$ cat config.mk
export PLATFORM = asap7
export DESIGN_NAME = exc_seq
export DESIGN_NICKNAME = d
export VERILOG_FILES = /design/src/rtl/exc_seq.sv
export SDC_FILE = /design/constraint.sdc
export NUM_CORES = 1
export LEC_CHECK = 0
export BUFFER_PORTS_ARGS = -buffer_cell BUFx4_ASAP7_75t_R
export CORE_ASPECT_RATIO = 1.5
export CORE_MARGIN = 1.5
export CORE_UTILIZATION = 45
export CORNER = TC
export CTS_CLUSTER_SIZE = 20
export DETAILED_ROUTE_END_ITERATION = 10
export GPL_TIMING_DRIVEN = 0
export PLACE_DENSITY = 0.71
export SYNTH_ARGS = -nofsm -noshare
export SYNTH_HDL_FRONTEND = slang
export SYNTH_SLANG_ARGS = --single-unit
$ cat constraint.sdc
# times in ps, capacitances in fF
create_clock -name clk -period 350 [get_ports clk]
set_input_delay 35 -clock clk [delete_from_list [all_inputs] [get_ports clk]]
set_output_delay 35 -clock clk [all_outputs]
set_load 0.5 [all_outputs]
$ cat src/rtl/exc_seq.sv
// exc_seq: exception sequencer between the multicycle MIPS datapath and CP0.
// It samples exception requests and a synchronized interrupt at each commit,
// picks one by fixed priority, and then runs the entry, return and
// double-fault sequences. Every output is a flop that loads its next value
// together with the next state.
//
// Handshake: there is no valid/ready pair here. instr_done qualifies every
// request input for one cycle. ex is a one-cycle strobe and CP0 captures
// ca/epc_out while it is high. pc_redirect tells the PC to load pc_target
// at the next edge.
module exc_seq #(
    parameter logic [31:0] HANDLER_ADDR = 32'h0000_0180
) (
    input  logic        clk,
    input  logic        rst_n,
    input  logic        instr_done,
    input  logic [31:0] pc_cur,
    input  logic        ov,
    input  logic        dz,
    input  logic        sys,
    input  logic        brk,
    input  logic        eret,
    input  logic        irq,
    input  logic [31:0] epc_in,
    output logic        ex,
    output logic [31:0] ca,
    output logic [31:0] epc_out,
    output logic        pc_redirect,
    output logic [31:0] pc_target,
    output logic        stall,
    output logic        exl,
    output logic        double_fault,
    output logic [2:0]  dbg_state
);

    typedef enum logic [2:0] {
        ST_RUN   = 3'd0,
        ST_ENTER = 3'd1,
        ST_EXL   = 3'd2,
        ST_ERET  = 3'd3,
        ST_HALT  = 3'd4
    } state_t;

    state_t      state_q, state_d;
    logic        irq_meta_q, irq_s_q;
    logic        ex_q, ex_d;
    logic [31:0] ca_q, ca_d;
    logic [31:0] epc_out_q, epc_out_d;
    logic        pc_redirect_q, pc_redirect_d;
    logic [31:0] pc_target_q, pc_target_d;
    logic        stall_q, stall_d;
    logic        exl_q, exl_d;
    logic        double_fault_q, double_fault_d;

    logic        sync_exc;
    logic [4:0]  exc_code;
    logic [31:0] cause_word;
    logic [31:0] epc_value;

    // Two-flop synchronizer for the asynchronous interrupt line.
    always_ff @(posedge clk or negedge rst_n) begin
        if (!rst_n) begin
            irq_meta_q <= 1'b0;
            irq_s_q    <= 1'b0;
        end else begin
            irq_meta_q <= irq;
            irq_s_q    <= irq_meta_q;
        end
    end

    // Fixed-priority event encoding: dz > ov > sys > brk > irq.
    always_comb begin
        sync_exc   = dz | ov | sys | brk;
        exc_code   = 5'd0;
        if (dz)       exc_code = 5'd15;
        else if (ov)  exc_code = 5'd12;
        else if (sys) exc_code = 5'd8;
        else if (brk) exc_code = 5'd9;
        cause_word = {25'd0, exc_code, 2'b00};
        if (!sync_exc) cause_word[10] = 1'b1;
        // Interrupts resume after the completed instruction; faults re-execute it.
        epc_value  = sync_exc ? pc_cur : pc_cur + 32'd4;
    end

    // Next state and next registered outputs.
    always_comb begin
        state_d        = state_q;
        ex_d           = 1'b0;
        ca_d           = 32'd0;
        epc_out_d      = 32'd0;
        pc_redirect_d  = 1'b0;
        pc_target_d    = 32'd0;
        stall_d        = 1'b0;
        exl_d          = 1'b0;
        double_fault_d = 1'b0;
        case (state_q)
            ST_RUN: begin
                if (instr_done && (sync_exc || irq_s_q)) begin
                    state_d       = ST_ENTER;
                    ex_d          = 1'b1;
                    ca_d          = cause_word;
                    epc_out_d     = epc_value;
                    pc_redirect_d = 1'b1;
                    pc_target_d   = HANDLER_ADDR;
                    stall_d       = 1'b1;
                end
            end
            ST_ENTER: begin
                state_d = ST_EXL;
                exl_d   = 1'b1;
            end
            ST_EXL: begin
                exl_d = 1'b1;
                if (instr_done && sync_exc) begin
                    state_d        = ST_HALT;
                    stall_d        = 1'b1;
                    double_fault_d = 1'b1;
                end else if (instr_done && eret) begin
                    state_d       = ST_ERET;
                    pc_redirect_d = 1'b1;
                    pc_target_d   = epc_in;
                    stall_d       = 1'b1;
                end
            end
            ST_ERET: begin
                state_d = ST_RUN;
            end
            ST_HALT: begin
                stall_d        = 1'b1;
                exl_d          = 1'b1;
                double_fault_d = 1'b1;
            end
            default: begin
                state_d = ST_RUN;
            end
        endcase
    end

    // Sequencer state and registered outputs.
    always_ff @(posedge clk or negedge rst_n) begin
        if (!rst_n) begin
            state_q        <= ST_RUN;
            ex_q           <= 1'b0;
            ca_q           <= 32'd0;
            epc_out_q      <= 32'd0;
            pc_redirect_q  <= 1'b0;
            pc_target_q    <= 32'd0;
            stall_q        <= 1'b0;
            exl_q          <= 1'b0;
            double_fault_q <= 1'b0;
        end else begin
            state_q        <= state_d;
            ex_q           <= ex_d;
            ca_q           <= ca_d;
            epc_out_q      <= epc_out_d;
            pc_redirect_q  <= pc_redirect_d;
            pc_target_q    <= pc_target_d;
            stall_q        <= stall_d;
            exl_q          <= exl_d;
            double_fault_q <= double_fault_d;
        end
    end

    assign ex           = ex_q;
    assign ca           = ca_q;
    assign epc_out      = epc_out_q;
    assign pc_redirect  = pc_redirect_q;
    assign pc_target    = pc_target_q;
    assign stall        = stall_q;
    assign exl          = exl_q;
    assign double_fault = double_fault_q;
    assign dbg_state    = state_q;

endmodule
Word-level counts from Yosys, hierarchy flattened
Cells that the tools add are included.

Multiplexer cells: 28. Add/sub/neg operators: 1. Equal/unequal tests: 5. Reductions and logical operators: 7. Bitwise logic cells: 4.

Operators by type and width (count): $mux W32 (5); $pmux W32 S2 (1); $add A32 B3 Y32 const B (1); $mux W11 (2); $mux W4 (4); $pmux W3 S4 (1); $mux W3 (3); $mux W9 (1); $mux W1 (8); $pmux W1 S2 (2); $eq A3 B1 Y1 const B (1); $eq A3 B2 Y1 const B (1); $eq A3 B3 Y1 const B (1); $logic_and A1 B1 Y1 (3); $logic_not A3 Y1 (1); $ne A3 B3 Y1 const B (1); $or A1 B1 Y1 (3); $pmux W1 S3 (1); $reduce_and A3 Y1 (1); $reduce_or A3 Y1 (1); $ne A2 B2 Y1 const B (1); $logic_or A1 B1 Y1 (1); $not A1 Y1 (1).

Input port bits: 73. Output and inout port bits: 104. Flip-flop bits (word level): 106. Word-level logic and storage cells: 56.

Logic depth before layout (Yosys ltp)
Gate-level depths: netlist (run 1).

Word-level depth: 7. Depth in mapped cells: 7. Mapped depth without buffers: 5.

Least setup slack after synthesis (run 1)
No wires, ideal clock.

Kind: flip-flop to flip-flop. Start: register state_q[0] (netlist: dbg_state[0]). End: register epc_out_q[30] (netlist: epc_out[30]). Setup time: 25.4 ps. Arrival: 242.4 ps. Setup slack: 82.1 ps. Cell stages (with the launch flop): 6. Buffers on the path: 1. Cells stage by stage: DFFASRHQNx1 > AND4x1 > OAI21x1 > BUFx3 > OR5x1 > OAI21x1.

Longest elaborated chain between the ends: 2.

Ends and longest elaborated chain: start: declaration (line 44) `state_t state_q, state_d;`; start signal: assignment (line 152) `state_q <= state_d;`; $logic_not A3 Y1 (line 96) `case (state_q)`; $mux W32 (line 96); net epc_out_d[30] (line 48) `logic [31:0] epc_out_q, epc_out_d;`; end signal: assignment (line 155) `epc_out_q <= epc_out_d;`; end: declaration (line 48).

The timed path passes the listed nets, and every way through them passes these cells. A chain may end at the register's enable or synchronous reset.

Worst setup path in the final report (run 1)
Start: register state_q[0] (netlist: dbg_state[0]). End: register epc_out_q[29] (netlist: epc_out[29]).

Same word-level chain as after synthesis.

==> results of run 1 <==
## path summary, 6_finish.rpt
| check | slack, ps | cells after the start | startpoint | endpoint |
|---|---|---|---|---|
| min in group clk | 4 | 3 | pc_cur[27] | epc_out[27] |
| max in group asynchronous | 275 | 2 | rst_n | ca[5] |
| min reg2reg | 47 | 1 | irq_meta_q | irq_s_q |
| max reg2reg | 41 | 5 | dbg_state[0] | epc_out[29] |
| max | 41 | 5 | dbg_state[0] | epc_out[29] |
| min | 3 | 2 | rst_n | epc_out[13] |
## power by group through the flow
| stage | sequential (uW) | combinational, uW | clock (uW) |
|---|---|---|---|
| detailed placement | 264 | 251 | 0 |
| finish | 257 | 259 | 156 |
| CTS | 258 | 260 | 158 |
| global placement | 263 | 249 | 0 |
| global route | 260 | 273 | 166 |
| floorplan | 261 | 127 | 0 |
## cell usage after synthesis (all sizes together)
master	instances
NOR3	8
OA31	2
OR3	8
AO21	8
NAND2	23
TIELO	1
XOR2	1
OR2	1
DFFASRHQN	79
AOI211	1
AND5	5
TIEHI	1
AND2	19
OA21	17
XNOR2	5
OR5	15
OAI21	17
AND4	16
INV	95
OR4	5
NOR2	2
AND3	44
BUF	51
AOI21	6
NAND3	11
## flip-flops by register name, indices dropped and copies added (netlist names)
signal	flops
irq_meta_q	1
pc_target	32
double_fault	1
stall	1
epc_out	32
exl	1
pc_redirect	1
ex	1
irq_s_q	1
dbg_state	3
ca	5
## per-layer routing
layer / up-vias / global-route usage, % / wire length [um]
M5: 0 / 3.538 / 85
M4: 102 / 2.501 / 144
M6: 0 / 0 / 0
M7: - / 0 / 0
M2: 2607 / 16.62 / 491
M1: 1915 / - / -
M3: 306 / 18.59 / 792
## kinds of logic after synthesis
family / Yosys count
AND/OR/NAND/NOR: 157
buffers and inverters: 146
flip-flops: 79
AO/OA/AOI/OAI: 51
XOR/XNOR: 6
other: 2
## repair_timing
item,4_1_cts,5_1_grt
hold endpoints to repair,46,3
hold buffers,47,3
gates resized for setup,0,0
## per-stage QoR
stage                     total power (uW)  instance area (um2)
after floorplan                      387.8                65.74
after global placement               512.1                83.37
after detailed placement             514.9                83.37
after CTS                            675.9                88.53
after global routing                 698.7                88.75
final                                672.5                88.75
## final cells by class
cell class | instances | area, um2 | share of cell area, %
Buffer | 51 | 4.257 | 4.797
Clock buffer | 10 | 0.9914 | 1.117
Clock inverter | 6 | 0.7436 | 0.8379
Inverter | 95 | 4.170 | 4.699
Multi-Input combinational cell | 214 | 22.73 | 25.61
Sequential cell | 79 | 29.95 | 33.74
Tap cell | 104 | 3.033 | 3.417
Tie cell | 106 | 4.636 | 5.224
Timing Repair Buffer | 193 | 18.24 | 20.55
==> flow_summary.ini, run 1 <==
[yosys]
synth-xor-area-share_pct = 1.573
synth_cell_type_count = 32
yosysTopAreaCell = DFFASRHQNx1
postSynthCellCount = 441
synth-adder-area-share_pct = 0
synth_comb_area_leader = simple AND/OR/NAND/NOR gates
synth_area_leaders = DFFASRHQNx1 49%, INVx1 6.7%, AND3x1 6.3%, BUFx2 4.8%, NAND2x1 3.3%
synth-simple-area-share_pct = 26.21
synth_compound_area_share_pct = 9.364
seq_area_frac_synth_pct = 48.94
syn_avg_cell_area_um2 = 0.1388
synth-seq-cells = 79
syn_area_um2 = 61.19
yosysWarnings = 1
yosysTopAreaCellShare_pct = 48.94

[layout]
final_common_cell = BUFx4
final_cell_mix = 152 x BUFx4, 94 x INVx1, 91 x BUFx2
nets = 822
area_delta_synth_final_pct = 45.03
n_antenna_cell = 0
stdcell_count = 858
drive_gt1_share_pct = 40.85
fillers = 729
post-route-util_pct = 66.51

[place]
gp_congestion = 0.5394
pre_cts_ws_ps = 43.37
dp_hpwl_um = 1228
io_buffer_count = 143
placedCellCount = 792

[floorplan]
die_h_um = 17.28
start_util_pct = 45.86
dieArea_um2 = 216.4
rows = 52
fp.dieW_um = 12.52
coreArea_um2 = 133.4
io_pins = 177

[timing]
hold_slack_ps = 3.292
slew_violations = 0
fmax_ghz = 3.239
final-setup-viol-count = 0
finalHoldViolCount = 0
fin_tns_setup_ps = 0
worstMarginPinSlew_ps = 222.9
finalCriticalPeriod_ps = 308.8
max_slew_margin_pct = 30.35
finalCritPeriodShare_pct = 88.22
rsz0062_at_grt = false
skew_ps = 4.013
fin_ws_ps = 41.23

[pwr]
p_int_uw = 443.6
p_switching_uw = 228.9
powerDensity_mw_per_mm2 = 7578
seqPwrFrac_pct = 38.3
ir_drop_uv = 2242
clkPwrFrac_pct = 23.2
leakagePower_uw = 0.06934
switching_share_pct = 34.03
power_frac_comb_pct = 38.5

[setup_path]
cp_common_cell = OAI21x1
critPathBufInv = 1
critPathSlowestCell = DFFASRHQNx1
worst_ep_arrival_time_ps = 354
crit_chain = AND4x1 -> OAI21x1 -> BUFx3 -> OR5x1 -> OAI21x1
crit_family = simple AND/OR/NAND/NOR gates
worstSetupEndpointType = register
critPathLaunchType = register
criticalPathCategory = reg2reg
crit_fanout = 10
crit_path_max_incr_delay_ps = 82
cp.required_ps = 395

[route]
vias_per_cell = 5.746
remaining_drc_errors = 0
drtAntennaViolNets = 0
drt_iter0_markers = 80
firstDrtPassIters = 2
wl_um = 1513
wire_per_inst_um = 1.763
via_count = 4930

[global_routing]
grt_pass1_wl_um = 2359
grt_pass1_vias = 4751
grt_max_degree = 80
track_usage_pct = 8.505
grt_overflow = 0

[hold_path]
hold_class = in2async

[flow_run]
max_cap_viol_count = 0

[clocking]
cts_buffers = 9
cts.path.max_buffers = 2
h-tree-depth = 3
clkSlewWorstSetupHoldPaths_ps = 26
insertion_delay_ps = 63
clock-root-buffer = BUFx4
cts_tree = built
post-cts-setup-buffers = 0
clock_sinks = 79

[outcome]
run_status = complete, no violations
(Power assumes the default switching activity.)
==> inputs of run 2 (changes only) <==
Settings changed: CELL_PAD_IN_SITES_DETAIL_PLACEMENT from default to 0, CELL_PAD_IN_SITES_GLOBAL_PLACEMENT from default to 1, CORE_UTILIZATION 45 to 39, PLACE_DENSITY 0.71 to 0.79.
==> run 2 against run 1 <==
Against the previous run:
- non-clock buffer count shrank 4
- cell area fell by 0.20%
- utilization is 9.1 points lower
- final cell count increased by 0.47%
- clock power increased by 4%
- clock skew hardly changed
==> flow_summary.ini, run 2 (same netlist as run 1, synthesis figures left out) <==
[pwr]
leakagePower_uw = 0.06922
powerDensity_mw_per_mm2 = 7673
finalPower_uw = 679.6
ir_drop_uv = 2685

[global_routing]
track_usage_pct = 7.806
grt_max_degree = 80
grt_pass1_wl_um = 2441
grt_pass1_vias = 4670
grt_overflow = 0

[setup_path]
worst_ep_arrival_time_ps = 352
cp.required_ps = 394
worstSetupEndpointType = register
critPathLaunchType = register
crit_path_max_incr_delay_ps = 82
criticalPathCategory = reg2reg
critPathSlowestCell = DFFASRHQNx1
cp_common_cell = OAI21x1
worstReg2RegStart = dbg_state[0]
crit_chain = AND4x1 -> OAI21x1 -> BUFx3 -> OR5x1 -> OAI21x1
critPathLaunch = dbg_state[0]
crit_family = simple AND/OR/NAND/NOR gates
critPathBufInv = 1
crit_fanout = 10

[clocking]
cts_tree = built
clkSlewWorstSetupHoldPaths_ps = 26
cts_buffers = 9
h-tree-depth = 3
clock-root-buffer = BUFx4
insertion_delay_ps = 63
cts.path.max_buffers = 2
clock_sinks = 79

[route]
vias_per_cell = 5.636
via_count = 4858
drtAntennaViolNets = 0
wire_per_inst_um = 1.810
wl_um = 1560
firstDrtPassIters = 3
remaining_drc_errors = 0
drt_iter0_markers = 101

[floorplan]
start_util_pct = 39.65
io_pins = 177
rows = 56
die_h_um = 18.34
dieArea_um2 = 242.6
fp.dieW_um = 13.23
coreArea_um2 = 154.3

[timing]
worstMarginPinSlew_ps = 243.6
hold_slack_ps = 2.020
finalCritPeriodShare_pct = 87.90
skew_ps = 4.022
fmax_ghz = 3.251
final-setup-viol-count = 0
max_slew_margin_pct = 23.87
rsz0062_at_grt = false
finalHoldViolCount = 0
slew_violations = 0
finalCriticalPeriod_ps = 307.6
fin_tns_setup_ps = 0

[hold_path]
hold_class = in2async

[layout]
final_common_cell = BUFx4
final_cell_mix = 152 x BUFx4, 94 x INVx1, 88 x BUFx2
drive_gt1_share_pct = 40.53
post-route-util_pct = 57.40
fillers = 883
n_antenna_cell = 0
nets = 818
area_delta_synth_final_pct = 44.75
design_area_um2 = 88.57

[place]
io_buffer_count = 143
dp_hpwl_um = 1285
placed_area_um2 = 83.60
gp_congestion = 0.5097

[outcome]
run_status = complete, no violations

[flow_run]
max_cap_viol_count = 0
run 2: cell types whose count changed in the layout (fill, tap and decap cells not counted):
cell and change:
BUFx2 -3, BUFx10 +1, CKINVDCx5p33 -1, INVx3 -1
run 2: layer usage:
layer	share of wire [%]	track usage, %	wire [um]
M2	32	15.15	503
M3	54	17.56	843
M5	5.7	3.257	89
M6	0	0	0
M7	0	0	0
M4	7.9	1.838	124
run 2: metrics by stage:
stage / instances / worst slack, ps
2_1_floorplan: 545 / 82.14
3_3_place_gp: 800 / 41.29
3_5_place_dp: 800 / 38.78
4_1_cts: 860 / 40.38
5_1_grt: 862 / 28.94
6_report: 862 / 42.37
run 2: timing repair:
action                                 CTS  global route
setup buffers                            0             0
endpoints found under the hold margin   43            10
hold buffers                            44             2
gates resized for setup                  0             0
run 2: final timing paths:
check / to / slack (ps) / cells after the start
min: epc_out[8] / 2 / 2
min in group clk: epc_out[28] / 3 / 3
max reg2reg: epc_out[30] / 42 / 5
max: epc_out[30] / 42 / 5
min reg2reg: irq_s_q / 48 / 1
max in group asynchronous: pc_target[10] / 269 / 2
run 2: power breakdown:
group / switching, uW / internal [uW] / leakage (uW) / total (uW)
combinational: 114 / 146 / 0.0555 / 260
clock: 92.6 / 69.4 / 0.00193 / 162
sequential: 18.3 / 239 / 0.0118 / 258
total: 225 / 454 / 0.0692 / 680
run 2: layout make-up:
type	instances	area [um2]	area share [%]
Timing Repair Buffer	189	17.95	20.26
Clock inverter	4	0.3499	0.3951
Clock buffer	12	1.268	1.432
Inverter	95	4.170	4.708
Tap cell	112	3.266	3.687
Tie cell	106	4.636	5.235
Sequential cell	79	29.95	33.81
Buffer	51	4.257	4.807
Multi-Input combinational cell	214	22.73	25.66
==> inputs of run 3 (changes only) <==
Settings changed: CORE_ASPECT_RATIO 1.5 to default.
==> run 3 against run 2 <==
Against the previous run:
- utilization is 0.97 points higher
- largest cell class unchanged
- cell area is 0.13% lower
- flip-flop and latch count stayed put
- register-to-register slack hardly changed
- wire length is 0.71% lower
- critical path type unchanged
- combinational power hardly changed
- power hardly changed
- global-route usage is 0.10 points higher
==> flow_summary.ini, run 3 (same netlist as run 1, synthesis figures left out) <==
[outcome]
run_status = complete, no violations

[setup_path]
crit_chain = AND4x1 -> OAI21x1 -> BUFx3 -> OR5x1 -> OAI21x1
critPathLaunchType = register
worstReg2RegStart = dbg_state[0]
worst_ep_arrival_time_ps = 354
crit_family = simple AND/OR/NAND/NOR gates
critPathBufInv = 1
critPathLaunch = dbg_state[0]
cp_common_cell = OAI21x1
r2r_cells = 5
criticalPathCategory = reg2reg
crit_fanout = 10
worstSetupEndpointType = register
crit_path_max_incr_delay_ps = 81
critical_path_depth = 5
cp.required_ps = 395
r2r-end = epc_out[29]
critPathSlowestCell = DFFASRHQNx1
cp-endpoint = epc_out[29]
r2r_slack_ps = 42

[layout]
drive_gt1_share_pct = 41.08
n_antenna_cell = 0
final_common_cell = BUFx4
final_cell_mix = 152 x BUFx4, 94 x INVx1, 93 x BUFx2
area_delta_synth_final_pct = 44.56
nets = 825

[place]
dp_hpwl_um = 1228
pre_cts_ws_ps = 39.26
gp_congestion = 0.5552
io_buffer_count = 143

[pwr]
leakagePower_uw = 0.06972
clkPwrFrac_pct = 24.0
p_switching_uw = 229.4
switching_share_pct = 33.73
p_int_uw = 450.7
power_frac_comb_pct = 38.2
seqPwrFrac_pct = 37.8
powerDensity_mw_per_mm2 = 7689
ir_drop_uv = 2288

[clocking]
clock_sinks = 79
h-tree-depth = 3
insertion_delay_ps = 63
cts_buffers = 9
cts_tree = built
clkSlewWorstSetupHoldPaths_ps = 26
cts.path.max_buffers = 2
clock-root-buffer = BUFx4
cts_resized = 0

[global_routing]
grt_pass1_wl_um = 2467
m4_usage_pct = 2.813
grt_pass1_vias = 4724
grtUsagem2_pct = 16.76
grt_max_degree = 80
gr-usage-m3_pct = 16.12
busiest_layer = M2
grt_overflow = 0
track_usage_pct = 7.911

[timing]
worstMarginPinSlew_ps = 221.0
fin_tns_setup_ps = 0
fmax_ghz = 3.246
rsz0062_at_grt = false
skew_ps = 3.145
slew_violations = 0
finalCritPeriodShare_pct = 88.02
finalCriticalPeriod_ps = 308.1
fin_ws_ps = 41.91
finalHoldViolCount = 0
final-setup-viol-count = 0
max_slew_margin_pct = 30.92

[route]
wl_um = 1549
wire_per_inst_um = 1.829
via_count = 4952
vias_per_cell = 5.847
remaining_drc_errors = 0
firstDrtPassIters = 4
drtAntennaViolNets = 0
drt_iter0_markers = 94

[hold_path]
whs_path_depth = 3
hold_class = in2reg
hp-start = pc_cur[24]

[floorplan]
coreArea_um2 = 151.6
die_h_um = 15.53
start_util_pct = 40.38
dieArea_um2 = 241.1
fp.dieW_um = 15.53
rows = 45
io_pins = 177

[flow_run]
max_cap_viol_count = 0
run 3: cell count changes in the layout (fill, tap and decap cells not counted), sizes merged:
| cell | delta |
|---|---|
| INV | +2 |
| BUF | +5 |
run 3: worst min-delay path by stage:
stage             endpoint  slack [ps]
2_1_floorplan       ca[10]          14
3_3_place_gp    irq_meta_q          48
3_5_place_dp       irq_s_q          48
4_1_cts        epc_out[26]         0.5
5_1_grt        epc_out[24]         0.2
6_report       epc_out[24]           4
run 3: stage by stage:
step	instances	hold slack [ps]	power, uW	util [%]	area, um2
final	847	3.664	680.2	58.36	88.46
after global routing	847	0.2449	711.2	58.36	88.46
after CTS	843	0.5217	687.3	58.17	88.17
after detailed placement	778	47.54	515.9	54.74	82.96
after global placement	778	47.58	513.7	54.74	82.96
after floorplan	545	13.84	387.8	-	65.74
run 3: per-layer routing:
layer	vias to the layer above	wire length (um)
M1	1921	-
M2	2609	552
M3	330	767
M4	92	154
M5	0	74
M6	0	0
M7	-	0
run 3: tightest hold or removal path, stage by stage:
cell,delay (ps)
BUFx2,23
NAND2x1,17
OAI21x1,10
run 3: area by class of cell:
cell class / instances / area, um2
clock buffer: 10 / 1.094
multi-input combinational: 214 / 22.73
tap: 90 / 2.624
buffer: 51 / 4.257
tie: 106 / 4.636
clock inverter: 6 / 0.5395
fill: 828 / 63.10
sequential: 79 / 29.95
timing repair buffer: 196 / 18.46
inverter: 95 / 4.170
run 3: power groups by stage:
stage	combinational, uW	clock, uW	sequential [uW]
after global placement	251	0	263
after detailed placement	252	0	264
after floorplan	127	0	261
after CTS	263	167	257
final	260	163	257
after global routing	276	176	260
run 3: repair_timing:
action	in CTS	in global routing
hold buffers	49	4
hold endpoints to repair	48	4
setup buffers	0	0
